**src/rtl/core_mem_master.sv**
```systemverilog
// AXI4-Lite master for the load/store unit: one byte/half/word request at a time, aligned bus
// address, lane steering, and sign/zero-extended load data. Optional macro: CORE_MEM_MASTER_BUS_ERR_EN.
module core_mem_master #(
  parameter int unsigned ADDR_W = 32,
  parameter logic [2:0]  AXPROT = 3'b000
) (
  input  logic              clk,
  input  logic              rst,
  input  logic              req_valid,
  output logic              req_ready,
  input  logic              req_we,
  input  logic [1:0]        req_size,
  input  logic              req_unsigned,
  input  logic [ADDR_W-1:0] req_addr,
  input  logic [31:0]       req_wdata,
  output logic              resp_valid,
  output logic [31:0]       resp_rdata,
  output logic              resp_err,
  output logic [ADDR_W-1:0] axi_araddr,
  output logic              axi_arvalid,
  output logic [2:0]        axi_arprot,
  input  logic              axi_arready,
  input  logic [31:0]       axi_rdata,
  input  logic [1:0]        axi_rresp,
  input  logic              axi_rvalid,
  output logic              axi_rready,
  output logic [ADDR_W-1:0] axi_awaddr,
  output logic              axi_awvalid,
  output logic [2:0]        axi_awprot,
  input  logic              axi_awready,
  output logic [31:0]       axi_wdata,
  output logic [3:0]        axi_wstrb,
  output logic              axi_wvalid,
  input  logic              axi_wready,
  input  logic [1:0]        axi_bresp,
  input  logic              axi_bvalid,
  output logic              axi_bready
);

  typedef enum logic [2:0] {
    S_IDLE, S_RD_AR, S_RD_R, S_WR_AWW, S_WR_B, S_ERR
  } state_t;

  state_t            r_state, w_state_next;
  logic [ADDR_W-1:0] r_addr, w_addr_next;
  logic [1:0]        r_lane, w_lane_next;
  logic [1:0]        r_size, w_size_next;
  logic              r_unsigned, w_unsigned_next;
  logic [31:0]       r_wdata, w_wdata_next;
  logic [3:0]        r_wstrb, w_wstrb_next;
  logic              r_arvalid, w_arvalid_next;
  logic              r_rready, w_rready_next;
  logic              r_awvalid, w_awvalid_next;
  logic              r_wvalid, w_wvalid_next;
  logic              r_bready, w_bready_next;
  logic              r_resp_valid, w_resp_valid_next;
  logic [31:0]       r_resp_rdata, w_resp_rdata_next;
  logic              r_resp_err, w_resp_err_next;

  logic              w_bad_req;
  logic [31:0]       w_lane_wdata;
  logic [3:0]        w_lane_wstrb;
  logic [31:0]       w_shifted;
  logic [31:0]       w_load_data;
  logic              w_rd_err;
  logic              w_wr_err;

`ifdef CORE_MEM_MASTER_BUS_ERR_EN
  assign w_rd_err = (axi_rresp != 2'b00);
  assign w_wr_err = (axi_bresp != 2'b00);
`else
  // Response codes are deliberately ignored in this build.
  logic w_unused_resp;
  assign w_unused_resp = ^{axi_rresp, axi_bresp};
  assign w_rd_err      = 1'b0;
  assign w_wr_err      = 1'b0;
`endif

  assign w_bad_req = (req_size == 2'b11) ||
                     ((req_size == 2'b01) && req_addr[0]) ||
                     ((req_size == 2'b10) && (req_addr[1:0] != 2'b00));

  always_comb begin
    w_lane_wdata = req_wdata;
    w_lane_wstrb = 4'b1111;
    case (req_size)
      2'b00: begin
        w_lane_wdata = {4{req_wdata[7:0]}};
        w_lane_wstrb = 4'b0001 << req_addr[1:0];
      end
      2'b01: begin
        w_lane_wdata = {2{req_wdata[15:0]}};
        w_lane_wstrb = 4'b0011 << req_addr[1:0];
      end
      default: begin
        w_lane_wdata = req_wdata;
        w_lane_wstrb = 4'b1111;
      end
    endcase
  end

  // Bring the addressed byte/half down to bit 0 before extending.
  assign w_shifted = axi_rdata >> {r_lane, 3'b000};

  always_comb begin
    w_load_data = w_shifted;
    case (r_size)
      2'b00:   w_load_data = r_unsigned ? {24'h0, w_shifted[7:0]}
                                        : {{24{w_shifted[7]}}, w_shifted[7:0]};
      2'b01:   w_load_data = r_unsigned ? {16'h0, w_shifted[15:0]}
                                        : {{16{w_shifted[15]}}, w_shifted[15:0]};
      default: w_load_data = w_shifted;
    endcase
  end

  always_comb begin
    w_state_next      = r_state;
    w_addr_next       = r_addr;
    w_lane_next       = r_lane;
    w_size_next       = r_size;
    w_unsigned_next   = r_unsigned;
    w_wdata_next      = r_wdata;
    w_wstrb_next      = r_wstrb;
    w_arvalid_next    = r_arvalid;
    w_rready_next     = r_rready;
    w_awvalid_next    = r_awvalid;
    w_wvalid_next     = r_wvalid;
    w_bready_next     = r_bready;
    w_resp_valid_next = 1'b0;
    w_resp_rdata_next = r_resp_rdata;
    w_resp_err_next   = r_resp_err;
    case (r_state)
      S_IDLE: begin
        if (req_valid) begin
          w_addr_next     = {req_addr[ADDR_W-1:2], 2'b00};
          w_lane_next     = req_addr[1:0];
          w_size_next     = req_size;
          w_unsigned_next = req_unsigned;
          w_wdata_next    = w_lane_wdata;
          w_wstrb_next    = w_lane_wstrb;
          if (w_bad_req) begin
            // Error response is issued straight away; ERR just spends the busy cycle.
            w_state_next      = S_ERR;
            w_resp_valid_next = 1'b1;
            w_resp_rdata_next = 32'h0;
            w_resp_err_next   = 1'b1;
          end else if (req_we) begin
            w_state_next   = S_WR_AWW;
            w_awvalid_next = 1'b1;
            w_wvalid_next  = 1'b1;
          end else begin
            w_state_next   = S_RD_AR;
            w_arvalid_next = 1'b1;
          end
        end
      end
      S_RD_AR: begin
        if (axi_arready) begin
          w_arvalid_next = 1'b0;
          w_rready_next  = 1'b1;
          w_state_next   = S_RD_R;
        end
      end
      S_RD_R: begin
        if (axi_rvalid) begin
          w_rready_next     = 1'b0;
          w_state_next      = S_IDLE;
          w_resp_valid_next = 1'b1;
          w_resp_rdata_next = w_load_data;
          w_resp_err_next   = w_rd_err;
        end
      end
      S_WR_AWW: begin
        if (r_awvalid && axi_awready) w_awvalid_next = 1'b0;
        if (r_wvalid && axi_wready)   w_wvalid_next  = 1'b0;
        if ((!r_awvalid || axi_awready) && (!r_wvalid || axi_wready)) begin
          w_state_next  = S_WR_B;
          w_bready_next = 1'b1;
        end
      end
      S_WR_B: begin
        if (axi_bvalid) begin
          w_bready_next     = 1'b0;
          w_state_next      = S_IDLE;
          w_resp_valid_next = 1'b1;
          w_resp_rdata_next = 32'h0;
          w_resp_err_next   = w_wr_err;
        end
      end
      S_ERR:   w_state_next = S_IDLE;
      default: w_state_next = S_IDLE;
    endcase
  end

  always_ff @(posedge clk or posedge rst) begin
    if (rst) begin
      r_state      <= S_IDLE;
      r_addr       <= '0;
      r_lane       <= 2'b00;
      r_size       <= 2'b00;
      r_unsigned   <= 1'b0;
      r_wdata      <= 32'h0;
      r_wstrb      <= 4'h0;
      r_arvalid    <= 1'b0;
      r_rready     <= 1'b0;
      r_awvalid    <= 1'b0;
      r_wvalid     <= 1'b0;
      r_bready     <= 1'b0;
      r_resp_valid <= 1'b0;
      r_resp_rdata <= 32'h0;
      r_resp_err   <= 1'b0;
    end else begin
      r_state      <= w_state_next;
      r_addr       <= w_addr_next;
      r_lane       <= w_lane_next;
      r_size       <= w_size_next;
      r_unsigned   <= w_unsigned_next;
      r_wdata      <= w_wdata_next;
      r_wstrb      <= w_wstrb_next;
      r_arvalid    <= w_arvalid_next;
      r_rready     <= w_rready_next;
      r_awvalid    <= w_awvalid_next;
      r_wvalid     <= w_wvalid_next;
      r_bready     <= w_bready_next;
      r_resp_valid <= w_resp_valid_next;
      r_resp_rdata <= w_resp_rdata_next;
      r_resp_err   <= w_resp_err_next;
    end
  end

  assign req_ready   = (r_state == S_IDLE);
  assign resp_valid  = r_resp_valid;
  assign resp_rdata  = r_resp_rdata;
  assign resp_err    = r_resp_err;
  assign axi_araddr  = r_addr;
  assign axi_arvalid = r_arvalid;
  assign axi_arprot  = AXPROT;
  assign axi_rready  = r_rready;
  assign axi_awaddr  = r_addr;
  assign axi_awvalid = r_awvalid;
  assign axi_awprot  = AXPROT;
  assign axi_wdata   = r_wdata;
  assign axi_wstrb   = r_wstrb;
  assign axi_wvalid  = r_wvalid;
  assign axi_bready  = r_bready;

endmodule

```
**config.mk**
```make
export PLATFORM = asap7
export DESIGN_NAME = core_mem_master
export DESIGN_NICKNAME = d
export VERILOG_FILES = /design/src/rtl/core_mem_master.sv
export SDC_FILE = /design/constraint.sdc
export NUM_CORES = 1
export LEC_CHECK = 0
export ABC_CLOCK_PERIOD_IN_PS = 240
export BUFFER_PORTS_ARGS = -buffer_cell BUFx3_ASAP7_75t_R
export CORE_MARGIN = 1
export CORE_UTILIZATION = 40
export CORNER = BC
export DETAILED_ROUTE_END_ITERATION = 6
export GPL_TIMING_DRIVEN = 0
export HOLD_SLACK_MARGIN = 12.0
export PLACE_DENSITY = 0.77
export SETUP_SLACK_MARGIN = 10.0
export SLEW_MARGIN = 0
export SYNTH_ARGS = -nofsm -noshare
export SYNTH_HDL_FRONTEND = slang
export SYNTH_SLANG_ARGS = --single-unit
```
**constraint.sdc**
```tcl
# times in ps, capacitances in fF
create_clock -name clk -period 240 [get_ports clk]
set_input_delay 48 -clock clk [delete_from_list [all_inputs] [get_ports clk]]
set_output_delay 48 -clock clk [all_outputs]
set_load 0.5 [all_outputs]
```
Word level (Yosys, flattened, before mapping):

Cells that the tools add are included.

* bits in registers: 113
* latch bits: 0
* memory bits (writable): 0
* memory bits (read-only): 0
* bits of input ports: 112
* output and inout bits: 146
* logic and storage cells: 109
* memories kept: 0

* add/subtract/negate cells: 0
* multipliers: 0
* div/mod/pow operators: 0
* magnitude comparators: 0
* eq/ne operators: 19
* shifts and indexed selects: 3
* multiplexer cells: 44
* bitwise operators: 0
* reductions and logical operators: 28

Operator list (number)
* $mux W32: 6
* $pmux W32 S2: 2
* $pmux W32 S3: 1
* $shr A32 B5 Y32: 1
* $reduce_and A5 Y1: 5
* $mux W1: 19
* $mux W3: 6
* $ne A2 B2 Y1 const B: 9
* $pmux W3 S5: 1
* $pmux W1 S2: 5
* $reduce_bool A2 Y1: 5
* $pmux W4 S2: 1
* $eq A3 B2 Y1 const B: 2
* $pmux W1 S3: 2
* $reduce_and A3 Y1: 2
* $logic_and A1 B1 Y1: 5
* $eq A2 B1 Y1 const B: 2
* $eq A2 B2 Y1 const B: 2
* $logic_not A2 Y1: 2
* $logic_or A1 B1 Y1: 4
* $ne A2 B1 Y1 const B: 2
* $shl A1 B2 Y4 const A: 1
* $shl A2 B2 Y4 const A: 1
* $eq A3 B1 Y1 const B: 1
* 6 further kinds: 7

Longest topological paths before layout:

Gate-level depths: netlist of the first run.

* word-level depth: 7
* mapped depth: 7

Worst setup path after synthesis of the first run:

No wires, ideal clock.

* kind: input port to flip-flop
* start point: input req_size[1]
* end point: register r_resp_rdata[8] (netlist: resp_rdata[8])
* library setup time: 14.7 ps
* data arrival time: 185.6 ps
* data required time: 225.3 ps
* setup slack: 39.7 ps
* stages on the path: 7
* buffers on the path: 2
* cell sequence: BUFx3 AO21x2 OA21x2 OA211x2 OAI21x1 BUFx3 AO22x2

* word-level cells in the longest chain between the ends: 6

RTL lines
* start, declared: line 12 `input logic [1:0] req_size,`
* $eq A2 B1 Y1: line 80 `((req_size == 2'b01) && req_addr[0]) ||`
* $logic_and A1 B1 Y1: line 80
* $logic_or A1 B1 Y1: line 79 `assign w_bad_req = (req_size == 2'b11) ||`
* $logic_or A1 B1 Y1 *: line 80
* $ne A2 B1 Y1 (no line) *
* $reduce_and A5 Y1 (no line) *
* end signal, assigned: line 226 `r_resp_rdata <= w_resp_rdata_next;`
* end, declared: line 57 `logic [31:0] r_resp_rdata, w_resp_rdata_next;`

Mark *: on every way between the ends. The rest lies on a longest branch, timed or not.
A chain may end at the register's enable or synchronous reset.

Final worst setup path of the first run:

* start point: register r_state[1]
* end point: output req_ready

* word-level cells in the longest chain between the ends: 1

RTL lines
* start, declared: line 44 `state_t r_state, w_state_next;`
* start signal, assigned: line 213 `r_state <= w_state_next;`
* $logic_not A3 Y1: line 231 `assign req_ready = (r_state == S_IDLE);`
* end, declared: line 10 `output logic req_ready,`

Every way passes these cells.

==> results.ini, run 1 <==
[synth]
synth_area_per_cell_um2 = 0.1352
ys.flop_type = DFFASRHQNx1
netlist_area_um2 = 91.15
synthCells = 674
ys_warn_count = 1
ys_seq_area_share_pct = 46.99
synth.ff_latch_count = 113
netlist_top_cells_area = DFFASRHQNx1, OA21x2, INVx1, AO21x1, BUFx2
yosysTopAreaCell = DFFASRHQNx1
yosysUniqueCellTypes = 36
async_flop_share_pct = 100.0
yosys.area.top_type_share_pct = 46.99

[clocking]
numClockSinks = 113
tritoncts = done
root_buffer = BUFx4
postCtsSetupBuffers = 0
cts_buffers = 17
clkTransAtPathRegs_ps = 11
clock_latency_ps = 61
htreeDepth = 4
clock_path_buffers = 2

[grt]
grt_pass1_vias = 7354
grt_first_pass_wirelength_mm = 3.707
grt_usage_pct = 10.08
grt_max_degree = 46
grt-ovfl-total = 0

[pwr]
power.density_nw_per_um2 = 33320
ir_drop_v = 0.008082
p_leak_uw = 0.07461

[setup_path]
rrSetupSlack_ps = 21
worstPathMaxFanout = 10
rr_worst_depth = 6
path_class = reg2out
worstPathArrival_ps = 174
startpoint_type = register
reg2reg_to = resp_rdata[24]$_DFFE_PP0P_
r2r_start = r_state[1]$_DFFE_PP0P_
end_kind = output port
required_ps = 192

[placed_design]
dpl.hpwl_mm = 1.901
gp_congestion = 0.5686
portBuffers = 242
dp_cells = 1149

[worst_hold_path]
hold-path-cell-count = 4
min_from = req_wdata[1]
min_to = axi_wdata[1]$_DFFE_PP0P_
min_path_type = in2reg

[cells_and_area]
fillerInstances = 1212
area_growth_pct = 44.23
final_util_pct = 58.76
antennaDiodeCount = 0
drive_gt1_share_pct = 54.05
fin_cells = 1246
nets = 1235

[drt]
via_count = 7780
viasPerCell = 6.244
ant_nets = 0
first_iter_violations = 159
wire_per_inst_um = 1.953
dr.pass1.iters = 4
wirelength_mm = 2.433
drc = 0

[timing]
worstMarginPinSlew_ps = 100.5
fmax_ghz = 4.510
final.setup.tns_ps = 0
rsz0062_at_grt = false
finalCriticalPeriod_ps = 221.7
final-max-slew-violation-count = 0
fin_skew_ps = 3.704
finalHoldViolCount = 0
maxSlewHeadroom_pct = 68.60
fin_worst_hold_slack_ps = 13.60
post-route-period-util_pct = 92.39
setup_viol = 0

[die]
die_area_um2 = 292.2
fp.dieH_um = 17.10
initial_core_util_pct = 40.74
num_rows = 55
core-area_um2 = 223.7
fp.dieW_um = 17.10
io_pins = 258

[run_status]
run_status = completed

[run]
cap_violations = 0

## synthesized netlist by cell type, types with 2 or more instances
master / instances
BUFx2: 65
OA21x2: 65
AO22x1: 14
AND2x2: 27
AO22x2: 2
BUFx3: 6
AND3x1: 8
AND5x1: 2
INVx1: 124
OAI21x1: 4
AO221x2: 16
AO21x1: 55
OR2x2: 48
NAND2x1: 39
AO32x1: 4
OA211x2: 26
AO211x2: 3
AOI21x1: 20
DFFASRHQNx1: 113
BUFx6f: 7
OR3x1: 11
## cells in the final DEF (no fill, tap or decap), types with 7 or more instances in the layout
cell / synthesis / routed
BUFx3: 6 / 248
BUFx2: 65 / 131
INVx1: 124 / 123
DFFASRHQNx1: 113 / 113
TIEHIx1: 1 / 113
OA21x2: 65 / 65
AO21x1: 55 / 55
OR2x2: 48 / 48
NAND2x1: 39 / 39
AND2x2: 27 / 27
OA211x2: 26 / 26
AOI21x1: 20 / 20
AO221x2: 16 / 16
BUFx10: 0 / 16
AO22x1: 14 / 14
OR3x1: 11 / 11
TIELOx1: 1 / 10
AND3x1: 8 / 8
INVx5: 0 / 8
BUFx6f: 7 / 7
## metrics by stage
| step | setup slack, ps | power (uW) | area (um^2) |
|---|---|---|---|
| floorplan | 39.72 | 2699 | 96.46 |
| global placement | 13.86 | 3522 | 120.8 |
| detailed placement | 12.86 | 3541 | 121.5 |
| CTS | 15.93 | 4401 | 131.1 |
| global route | 11.47 | 4539 | 131.5 |
| finish | 18.27 | 4380 | 131.5 |
## worst max-delay path: stages (launching register included)
cell and delay, ps:
DFFASRHQNx1 42, BUFx6f 18, AND3x1 19, BUFx3 18
BUFx3 15
## report_power, final
group | leakage (uW) | switching (uW) | internal (uW) | total (uW)
clock network | 0.00456 | 351 | 480 | 831
registers | 0.0132 | 136 | 1160 | 1300
logic | 0.0569 | 937 | 1310 | 2250
total | 0.0746 | 1420 | 2960 | 4380
## how the worst max path moves through the flow
stage,startpoint,end,slack (ps),cells after the start
floorplan,req_size[1],resp_rdata[8]$_DFFE_PP0P_,40,7
global placement,req_size[0],resp_rdata[9]$_DFFE_PP0P_,14,8
detailed placement,req_size[0],resp_rdata[9]$_DFFE_PP0P_,13,8
CTS,r_state[1]$_DFFE_PP0P_,req_ready,16,4
global route,r_state[1]$_DFFE_PP0P_,req_ready,11,4
finish,r_state[1]$_DFFE_PP0P_,req_ready,18,4
## flip-flops by register name, indices dropped and copies added, names as in the netlist
register,count
axi_wvalid,1
r_state,3
axi_wdata,32
axi_arvalid,1
resp_rdata,32
resp_err,1
r_lane,2
axi_awvalid,1
axi_bready,1
axi_araddr,30
resp_valid,1
r_size,2
axi_rready,1
axi_wstrb,4
r_unsigned,1
## per-layer routing
layer  vias up  wire (um)  track usage (%)
M2        4123        832            22.10
M5           0        135            3.123
M4         139        340            5.212
M7           -          0                0
M6           0          0                0
M3         585       1125            19.33
M1        2933          -                -
## cells by family after synthesis
logic type / count (synthesis) / synth area share [%]
flops: 113 / 46.99
compound gates: 213 / 25.98
buf+inv: 205 / 13.08
other cells: 2 / 0.09597
simple gates: 141 / 13.85
## what timing repair did
action,4_1_cts,5_1_grt
gates resized for setup,0,0
hold buffers,60,5
endpoints found under the hold margin,96,9
## area by class of cell
cell class,instances,area [um^2],share of cell area (%)
tap,110,3.208,2.440
clock buffer,20,3.849,2.928
clock inverter,12,1.385,1.054
buffer,78,6.284,4.780
tie,123,5.380,4.092
multi-input combinational,354,36.30,27.61
sequential,113,42.84,32.58
timing repair buffer,309,26.55,20.20
inverter,127,5.672,4.314
No activity file was read; power rests on OpenSTA's default activity.
==> run 2: changes to the inputs <==
- CORE_ASPECT_RATIO: unset -> 1.75
==> results.ini, run 2 (synthesis gave the netlist of run 1 again) <==
[run_status]
run_status = completed

[grt]
grt_first_pass_wirelength_mm = 3.902  ; +5.3%
grt-ovfl-total = 0  ; unchanged
grt_max_degree = 42  ; -8.7%
grt_usage_pct = 10.63  ; +0.55 points
grt_pass1_vias = 7636  ; +3.8%

[cells_and_area]
area_growth_pct = 45.23
drive_gt1_share_pct = 54.05  ; unchanged
multiInputGateArea_um2 = 36.30  ; unchanged
final_util_pct = 59.23  ; +0.47 points
nets = 1235  ; unchanged
mostFrequentLayoutCell = BUFx3
fillerInstances = 1192  ; -1.7%
mostFrequentLayoutCells = BUFx3, BUFx2, INVx1
ff_latch_area_um2 = 42.84  ; unchanged
antennaDiodeCount = 0  ; unchanged
fin_cells = 1282  ; +2.9%

[drt]
wl_m2_um = 746  ; -10%
drc = 0  ; unchanged
viasPerCell = 6.098  ; -2.3%
wirelength_mm = 2.558  ; +5.1%
first_iter_violations = 148  ; -6.9%
dr.pass1.iters = 4  ; unchanged
dr_wl_m3_mm = 1.369  ; +22%
wl_m4_um = 263  ; -23%
wire_per_inst_um = 1.995  ; +2.2%
ant_nets = 0  ; unchanged
via_count = 7818  ; +0.49%

[timing]
fin_skew_ps = 3.192  ; -0.5116 ps
worstMarginPinSlew_ps = 106.5  ; +5.989 ps
fmax_ghz = 4.482  ; -0.61%
fin_worst_hold_slack_ps = 14.34  ; +0.7447 ps
final.setup.tns_ps = 0  ; unchanged
final-max-slew-violation-count = 0  ; unchanged
finalHoldViolCount = 0  ; unchanged
finalCriticalPeriod_ps = 223.1  ; +1.368 ps
setup_viol = 0  ; unchanged
rsz0062_at_grt = false
post-route-period-util_pct = 92.96  ; +0.57 points
maxSlewHeadroom_pct = 66.72  ; -1.9 points

[clocking]
clkTransAtPathRegs_ps = 11  ; about the same
cts_buffers = 17  ; unchanged
numClockSinks = 113  ; unchanged
clock_path_buffers = 2  ; unchanged
postCtsSetupBuffers = 0  ; unchanged
tritoncts = done
htreeDepth = 4  ; unchanged
clock_latency_ps = 61  ; about the same
root_buffer = BUFx4

[placed_design]
gp_congestion = 0.5590  ; -1.7%
dpl.hpwl_mm = 2.066  ; +8.7%
dp_cells = 1185  ; +3.1%
portBuffers = 242  ; unchanged

[setup_path]
required_ps = 192  ; about the same
crit_chain = BUFx6f -> AND3x1 -> BUFx3 -> BUFx3
slowest_delay_ps = 42  ; about the same
worstPathMaxFanout = 10  ; unchanged
end_kind = output port
cp_common_cell = BUFx3
critPathBufInv = 3  ; unchanged
critical_path.slowest_cell = DFFASRHQNx1
cpLargestDelayFamily = buffers and inverters
path_class = reg2out
startpoint_type = register
worstPathArrival_ps = 175  ; about the same

[run]
cap_violations = 0  ; unchanged

[pwr]
p_leak_uw = 0.07470  ; +0.12%
ir_drop_v = 0.006484  ; -20%
power.density_nw_per_um2 = 33270  ; -0.15%

[worst_hold_path]
min_path_type = in2reg

[die]
num_rows = 73  ; +33%
fp.dieH_um = 21.97  ; +29%
die_area_um2 = 294.6  ; +0.82%
core-area_um2 = 223.5  ; about the same
io_pins = 258  ; unchanged
initial_core_util_pct = 40.78  ; about the same
fp.dieW_um = 13.41  ; -22%

==> run 2: cell types whose count changed in the layout (fill, tap and decap cells not counted), sizes merged <==
cell,delta
CKINVDC,-1
BUF,+2
INV,-1
==> run 2: power by group <==
part | switching, uW | internal, uW | leakage, uW
clock network | 336 | 513 | 0.00465
logic | 943 | 1320 | 0.0569
registers | 136 | 1160 | 0.0132
total | 1410 | 2990 | 0.0747
==> run 2: final timing paths <==
kind	startpoint	end	slack, ps	cells past startpoint
worst max register to register	r_state[1]$_DFFE_PP0P_	resp_rdata[27]$_DFFE_PP0P_	20	6
worst min register to register	axi_wdata[18]$_DFFE_PP0P_	axi_wdata[18]$_DFFE_PP0P_	39	1
max in group asynchronous	rst	r_state[0]$_DFFE_PP0P_	145	5
min in group asynchronous	rst	axi_araddr[25]$_DFFE_PP0P_	18	4
worst min-delay path	req_addr[0]	axi_wstrb[0]$_DFFE_PP0P_	14	3
worst max-delay path	r_state[1]$_DFFE_PP0P_	req_ready	17	4
==> run 2: through the flow <==
stage          setup WS, ps  instance area, um^2  total power, uW
2_1_floorplan         39.72                96.46             2699
3_3_place_gp          13.74                121.9             3533
3_5_place_dp          13.06                122.5             3551
4_1_cts               15.12                132.1             4426
5_1_grt               11.04                132.4             4560
6_report              16.90                132.4             4404
==> run 2: repair_timing <==
| action | CTS | global route |
|---|---|---|
| resized for setup | 0 | 0 |
| endpoints found under the setup margin | 0 | 0 |
| endpoints found under the hold margin | 92 | 4 |
| hold buffers | 61 | 4 |
==> run 2: per-layer routing <==
layer,vias to the layer above,share of wire [%],track usage [%]
M5,0,7.0,5.053
M4,178,10,3.679
M6,0,0,0
M3,609,54,23.96
M1,2933,-,-
M2,4098,29,18.92
M7,-,0,0
==> run 2: worst register-to-register path, stage by stage (launching register included) <==
cell	delay, ps
DFFASRHQNx1	42
BUFx6f	19
INVx4	12
AND4x2	38
AND3x1	39
AND2x2	30
AO221x2	25
==> run 2: cell type report <==
cell class	instances	area share [%]
Buffer	78	4.747
Multi-Input combinational cell	354	27.42
Clock buffer	22	3.183
Inverter	127	4.284
Tie cell	123	4.064
Sequential cell	113	32.36
Tap cell	146	3.216
Clock inverter	10	0.6718
Timing Repair Buffer	309	20.06
==> run 3: changes to the inputs <==
- ABC_AREA: unset -> 1
- BUFFER_PORTS_ARGS: -buffer_cell BUFx3_ASAP7_75t_R -> -buffer_cell BUFx2_ASAP7_75t_R
- PLACE_DENSITY: 0.77 -> 0.76
==> results.ini, run 3 <==
[setup_path]
startpoint_type = register
rrSetupSlack_ps = 31  ; +11 ps
end_kind = output port
reg2reg_to = axi_wdata[17]$_DFFE_PP0P_
r2r_start = r_state[1]$_DFFE_PP0P_
required_ps = 192  ; about the same
path_class = reg2out
worstPathArrival_ps = 169  ; -6 ps
worstPathMaxFanout = 8  ; -2
crit_start = r_state[1]$_DFFE_PP0P_
rr_worst_depth = 9  ; +3

[pwr]
pwr-share-comb_pct = 52.8  ; +1.5 points
clkPwrFrac_pct = 18.8  ; -0.5 points
power_switching_uw = 1818  ; +29%
switching_share_pct = 38.42  ; +6.3 points
power.density_nw_per_um2 = 34430  ; +3.5%
p_leak_uw = 0.06609  ; -12%
ir_drop_v = 0.008192  ; +26%
seq_power_share_pct = 28.4  ; -1.1 points
total_power_uw = 4731  ; +7.4%
p_int_uw = 2913  ; -2.5%

[cells_and_area]
drive_gt1_share_pct = 42.35  ; -12 points
area_growth_pct = 43.05
mostFrequentLayoutCell = BUFx2
nets = 1341  ; +8.6%
mostFrequentLayoutCells = BUFx2, INVx1, DFFASRHQNx1, TIEHIx1, NOR2x1
antennaDiodeCount = 0  ; unchanged
fin_cells = 1392  ; +8.6%

[timing]
worstMarginPinSlew_ps = 100.0  ; -6.445 ps
final-max-slew-violation-count = 0  ; unchanged
finalHoldViolCount = 0  ; unchanged
fin_skew_ps = 5.692  ; +2.500 ps
post-route-period-util_pct = 90.44  ; -2.5 points
fmax_ghz = 4.607  ; +2.8%
maxSlewHeadroom_pct = 68.74  ; +2.0 points
final.setup.tns_ps = 0  ; unchanged
setup_viol = 0  ; unchanged
finalCriticalPeriod_ps = 217.0  ; -6.054 ps
rsz0062_at_grt = false

[grt]
grt_usage_pct = 10.46  ; -0.17 points
grt-ovfl-total = 0  ; unchanged
grt_max_degree = 53  ; +26%
grt_first_pass_wirelength_mm = 4.050  ; +3.8%
grt_pass1_vias = 7925  ; +3.8%

[drt]
wire_per_inst_um = 1.843  ; -7.7%
viasPerCell = 5.688  ; -6.7%
via_count = 7917  ; +1.3%
wirelength_mm = 2.565  ; +0.27%
drc = 0  ; unchanged
ant_nets = 0  ; unchanged
first_iter_violations = 67  ; -55%
dr.pass1.iters = 3  ; -1

[synth]
yosysTopAreaCell = DFFASRHQNx1
synthCells = 736  ; +9.2%
synth.ff_latch_count = 113  ; unchanged
ys_warn_count = 1  ; unchanged
yosysUniqueCellTypes = 32  ; -11%
yosys-top-cells-count = INVx1, DFFASRHQNx1, NOR2x1, AO21x1, OAI21x1
yosys.area.top_type_share_pct = 44.60  ; -2.4 points
netlist_top_cells_area = DFFASRHQNx1, NOR2x1, OAI21x1, AO21x1, INVx1
ys_seq_area_share_pct = 44.60  ; -2.4 points
netlist_area_um2 = 96.05  ; +5.4%
yosysMostFrequentCell = INVx1
ys.flop_type = DFFASRHQNx1
synth_area_per_cell_um2 = 0.1305  ; -3.5%
async_flop_share_pct = 100.0  ; unchanged

[run_status]
run_status = completed

[die]
io_pins = 258  ; unchanged
initial_core_util_pct = 40.67  ; -0.12 points
num_rows = 75  ; +2.7%
die_area_um2 = 308.6  ; +4.7%
core-area_um2 = 236.2  ; +5.7%
fp.dieH_um = 22.50  ; +2.4%
fp.dieW_um = 13.71  ; +2.3%

[clocking]
htreeDepth = 4  ; unchanged
clkTransAtPathRegs_ps = 11  ; about the same
root_buffer = BUFx4
clock_path_buffers = 2  ; unchanged
cts_buffers = 17  ; unchanged
cts.repair.resized = 0  ; unchanged
tritoncts = done
numClockSinks = 113  ; unchanged
clock_latency_ps = 64  ; +2 ps

[worst_hold_path]
min_path_type = in2reg
min_to = r_state[2]$_DFFE_PP0P_
min_from = axi_bvalid
hold-path-cell-count = 4  ; +1

[placed_design]
portBuffers = 243  ; +0.41%
dpl.hpwl_mm = 1.995  ; -3.4%
gp_congestion = 0.5397  ; -3.5%
dp_cells = 1252  ; +5.7%

[run]
cap_violations = 0  ; unchanged

## run 3: cell types whose count changed after synthesis, moves of 14 or more
cell / before / now
OA211x2: 26 / 8
AO22x1: 14 / 0
OA21x2: 65 / 24
OR2x2: 48 / 4
AO21x1: 55 / 80
AND2x2: 27 / 13
OAI21x1: 4 / 76
AO221x2: 16 / 0
NOR2x1: 1 / 102
## run 3: final cells by class
type	instances	area, um^2
Buffer	76	6.240
Clock buffer	26	4.913
Clock inverter	6	0.4957
Fill cell	1240	98.79
Inverter	137	6.124
Multi-Input combinational cell	408	40.79
Sequential cell	113	42.84
Tap cell	150	4.374
Tie cell	123	5.380
Timing Repair Buffer	353	26.24
## run 3: what timing repair did
| action | 4_1_cts | 5_1_grt |
|---|---|---|
| endpoints found under the hold margin | 88 | 5 |
| setup buffers | 0 | 1 |
| setup endpoints to repair | 0 | 1 |
| hold buffers | 103 | 4 |
## run 3: worst max-delay path by stage
| stage | endpoint | slack, ps | depth (start not counted) |
|---|---|---|---|
| after floorplan | resp_rdata[16]$_DFFE_PP0P_ | 54 | 8 |
| after global placement | resp_rdata[11]$_DFFE_PP0P_ | 20 | 9 |
| after detailed placement | resp_rdata[9]$_DFFE_PP0P_ | 19 | 9 |
| after CTS | req_ready | 15 | 4 |
| after global routing | req_ready | 16 | 4 |
| final | req_ready | 23 | 4 |
## run 3: metal layers
layer / routed length, um / global-route usage [%]
M7: 0 / 0
M6: 0 / 0
M5: 156 / 4.138
M4: 225 / 3.778
M3: 1391 / 23.94
M2: 792 / 18.89
## run 3: per-stage QoR
| stage | setup slack (ps) | hold WS [ps] | utilization, % | cell area, um^2 |
|---|---|---|---|---|
| 2_1_floorplan | 54.04 | 36.83 | - | 101.4 |
| 3_3_place_gp | 19.93 | 37.94 | 52.27 | 123.4 |
| 3_5_place_dp | 19.28 | 38.30 | 52.54 | 124.1 |
| 4_1_cts | 14.59 | 12.02 | 58.01 | 137.0 |
| 5_1_grt | 15.53 | 12.14 | 58.17 | 137.4 |
| 6_report | 22.95 | 14.92 | 58.17 | 137.4 |
## run 3: cell families (layout without fill, tap and decap cells)
| logic type | count (synthesis) | in the layout | synth area share [%] |
|---|---|---|---|
| buffers and inverters | 213 | 598 | 12.84 |
| AO/OA/AOI/OAI | 227 | 227 | 24.97 |
| flip-flops | 113 | 113 | 44.60 |
| other | 2 | 123 | 0.09107 |
| AND/OR/NAND/NOR | 181 | 181 | 17.50 |
## run 3: power groups by stage
stage                     clock (uW)  sequential [uW]  combinational (uW)
after detailed placement           0             1360                2440
after CTS                        903             1340                2500
after floorplan                    0             1330                1760
after global placement             0             1360                2420
after global routing             926             1360                2630
final                            889             1340                2500
## run 3: worst max-delay path, cell delays in order (launching register included)
cell	delay (ps)
DFFASRHQNx1	42
BUFx6f	19
NAND2x2	16
NOR2x2	12
BUFx2	16
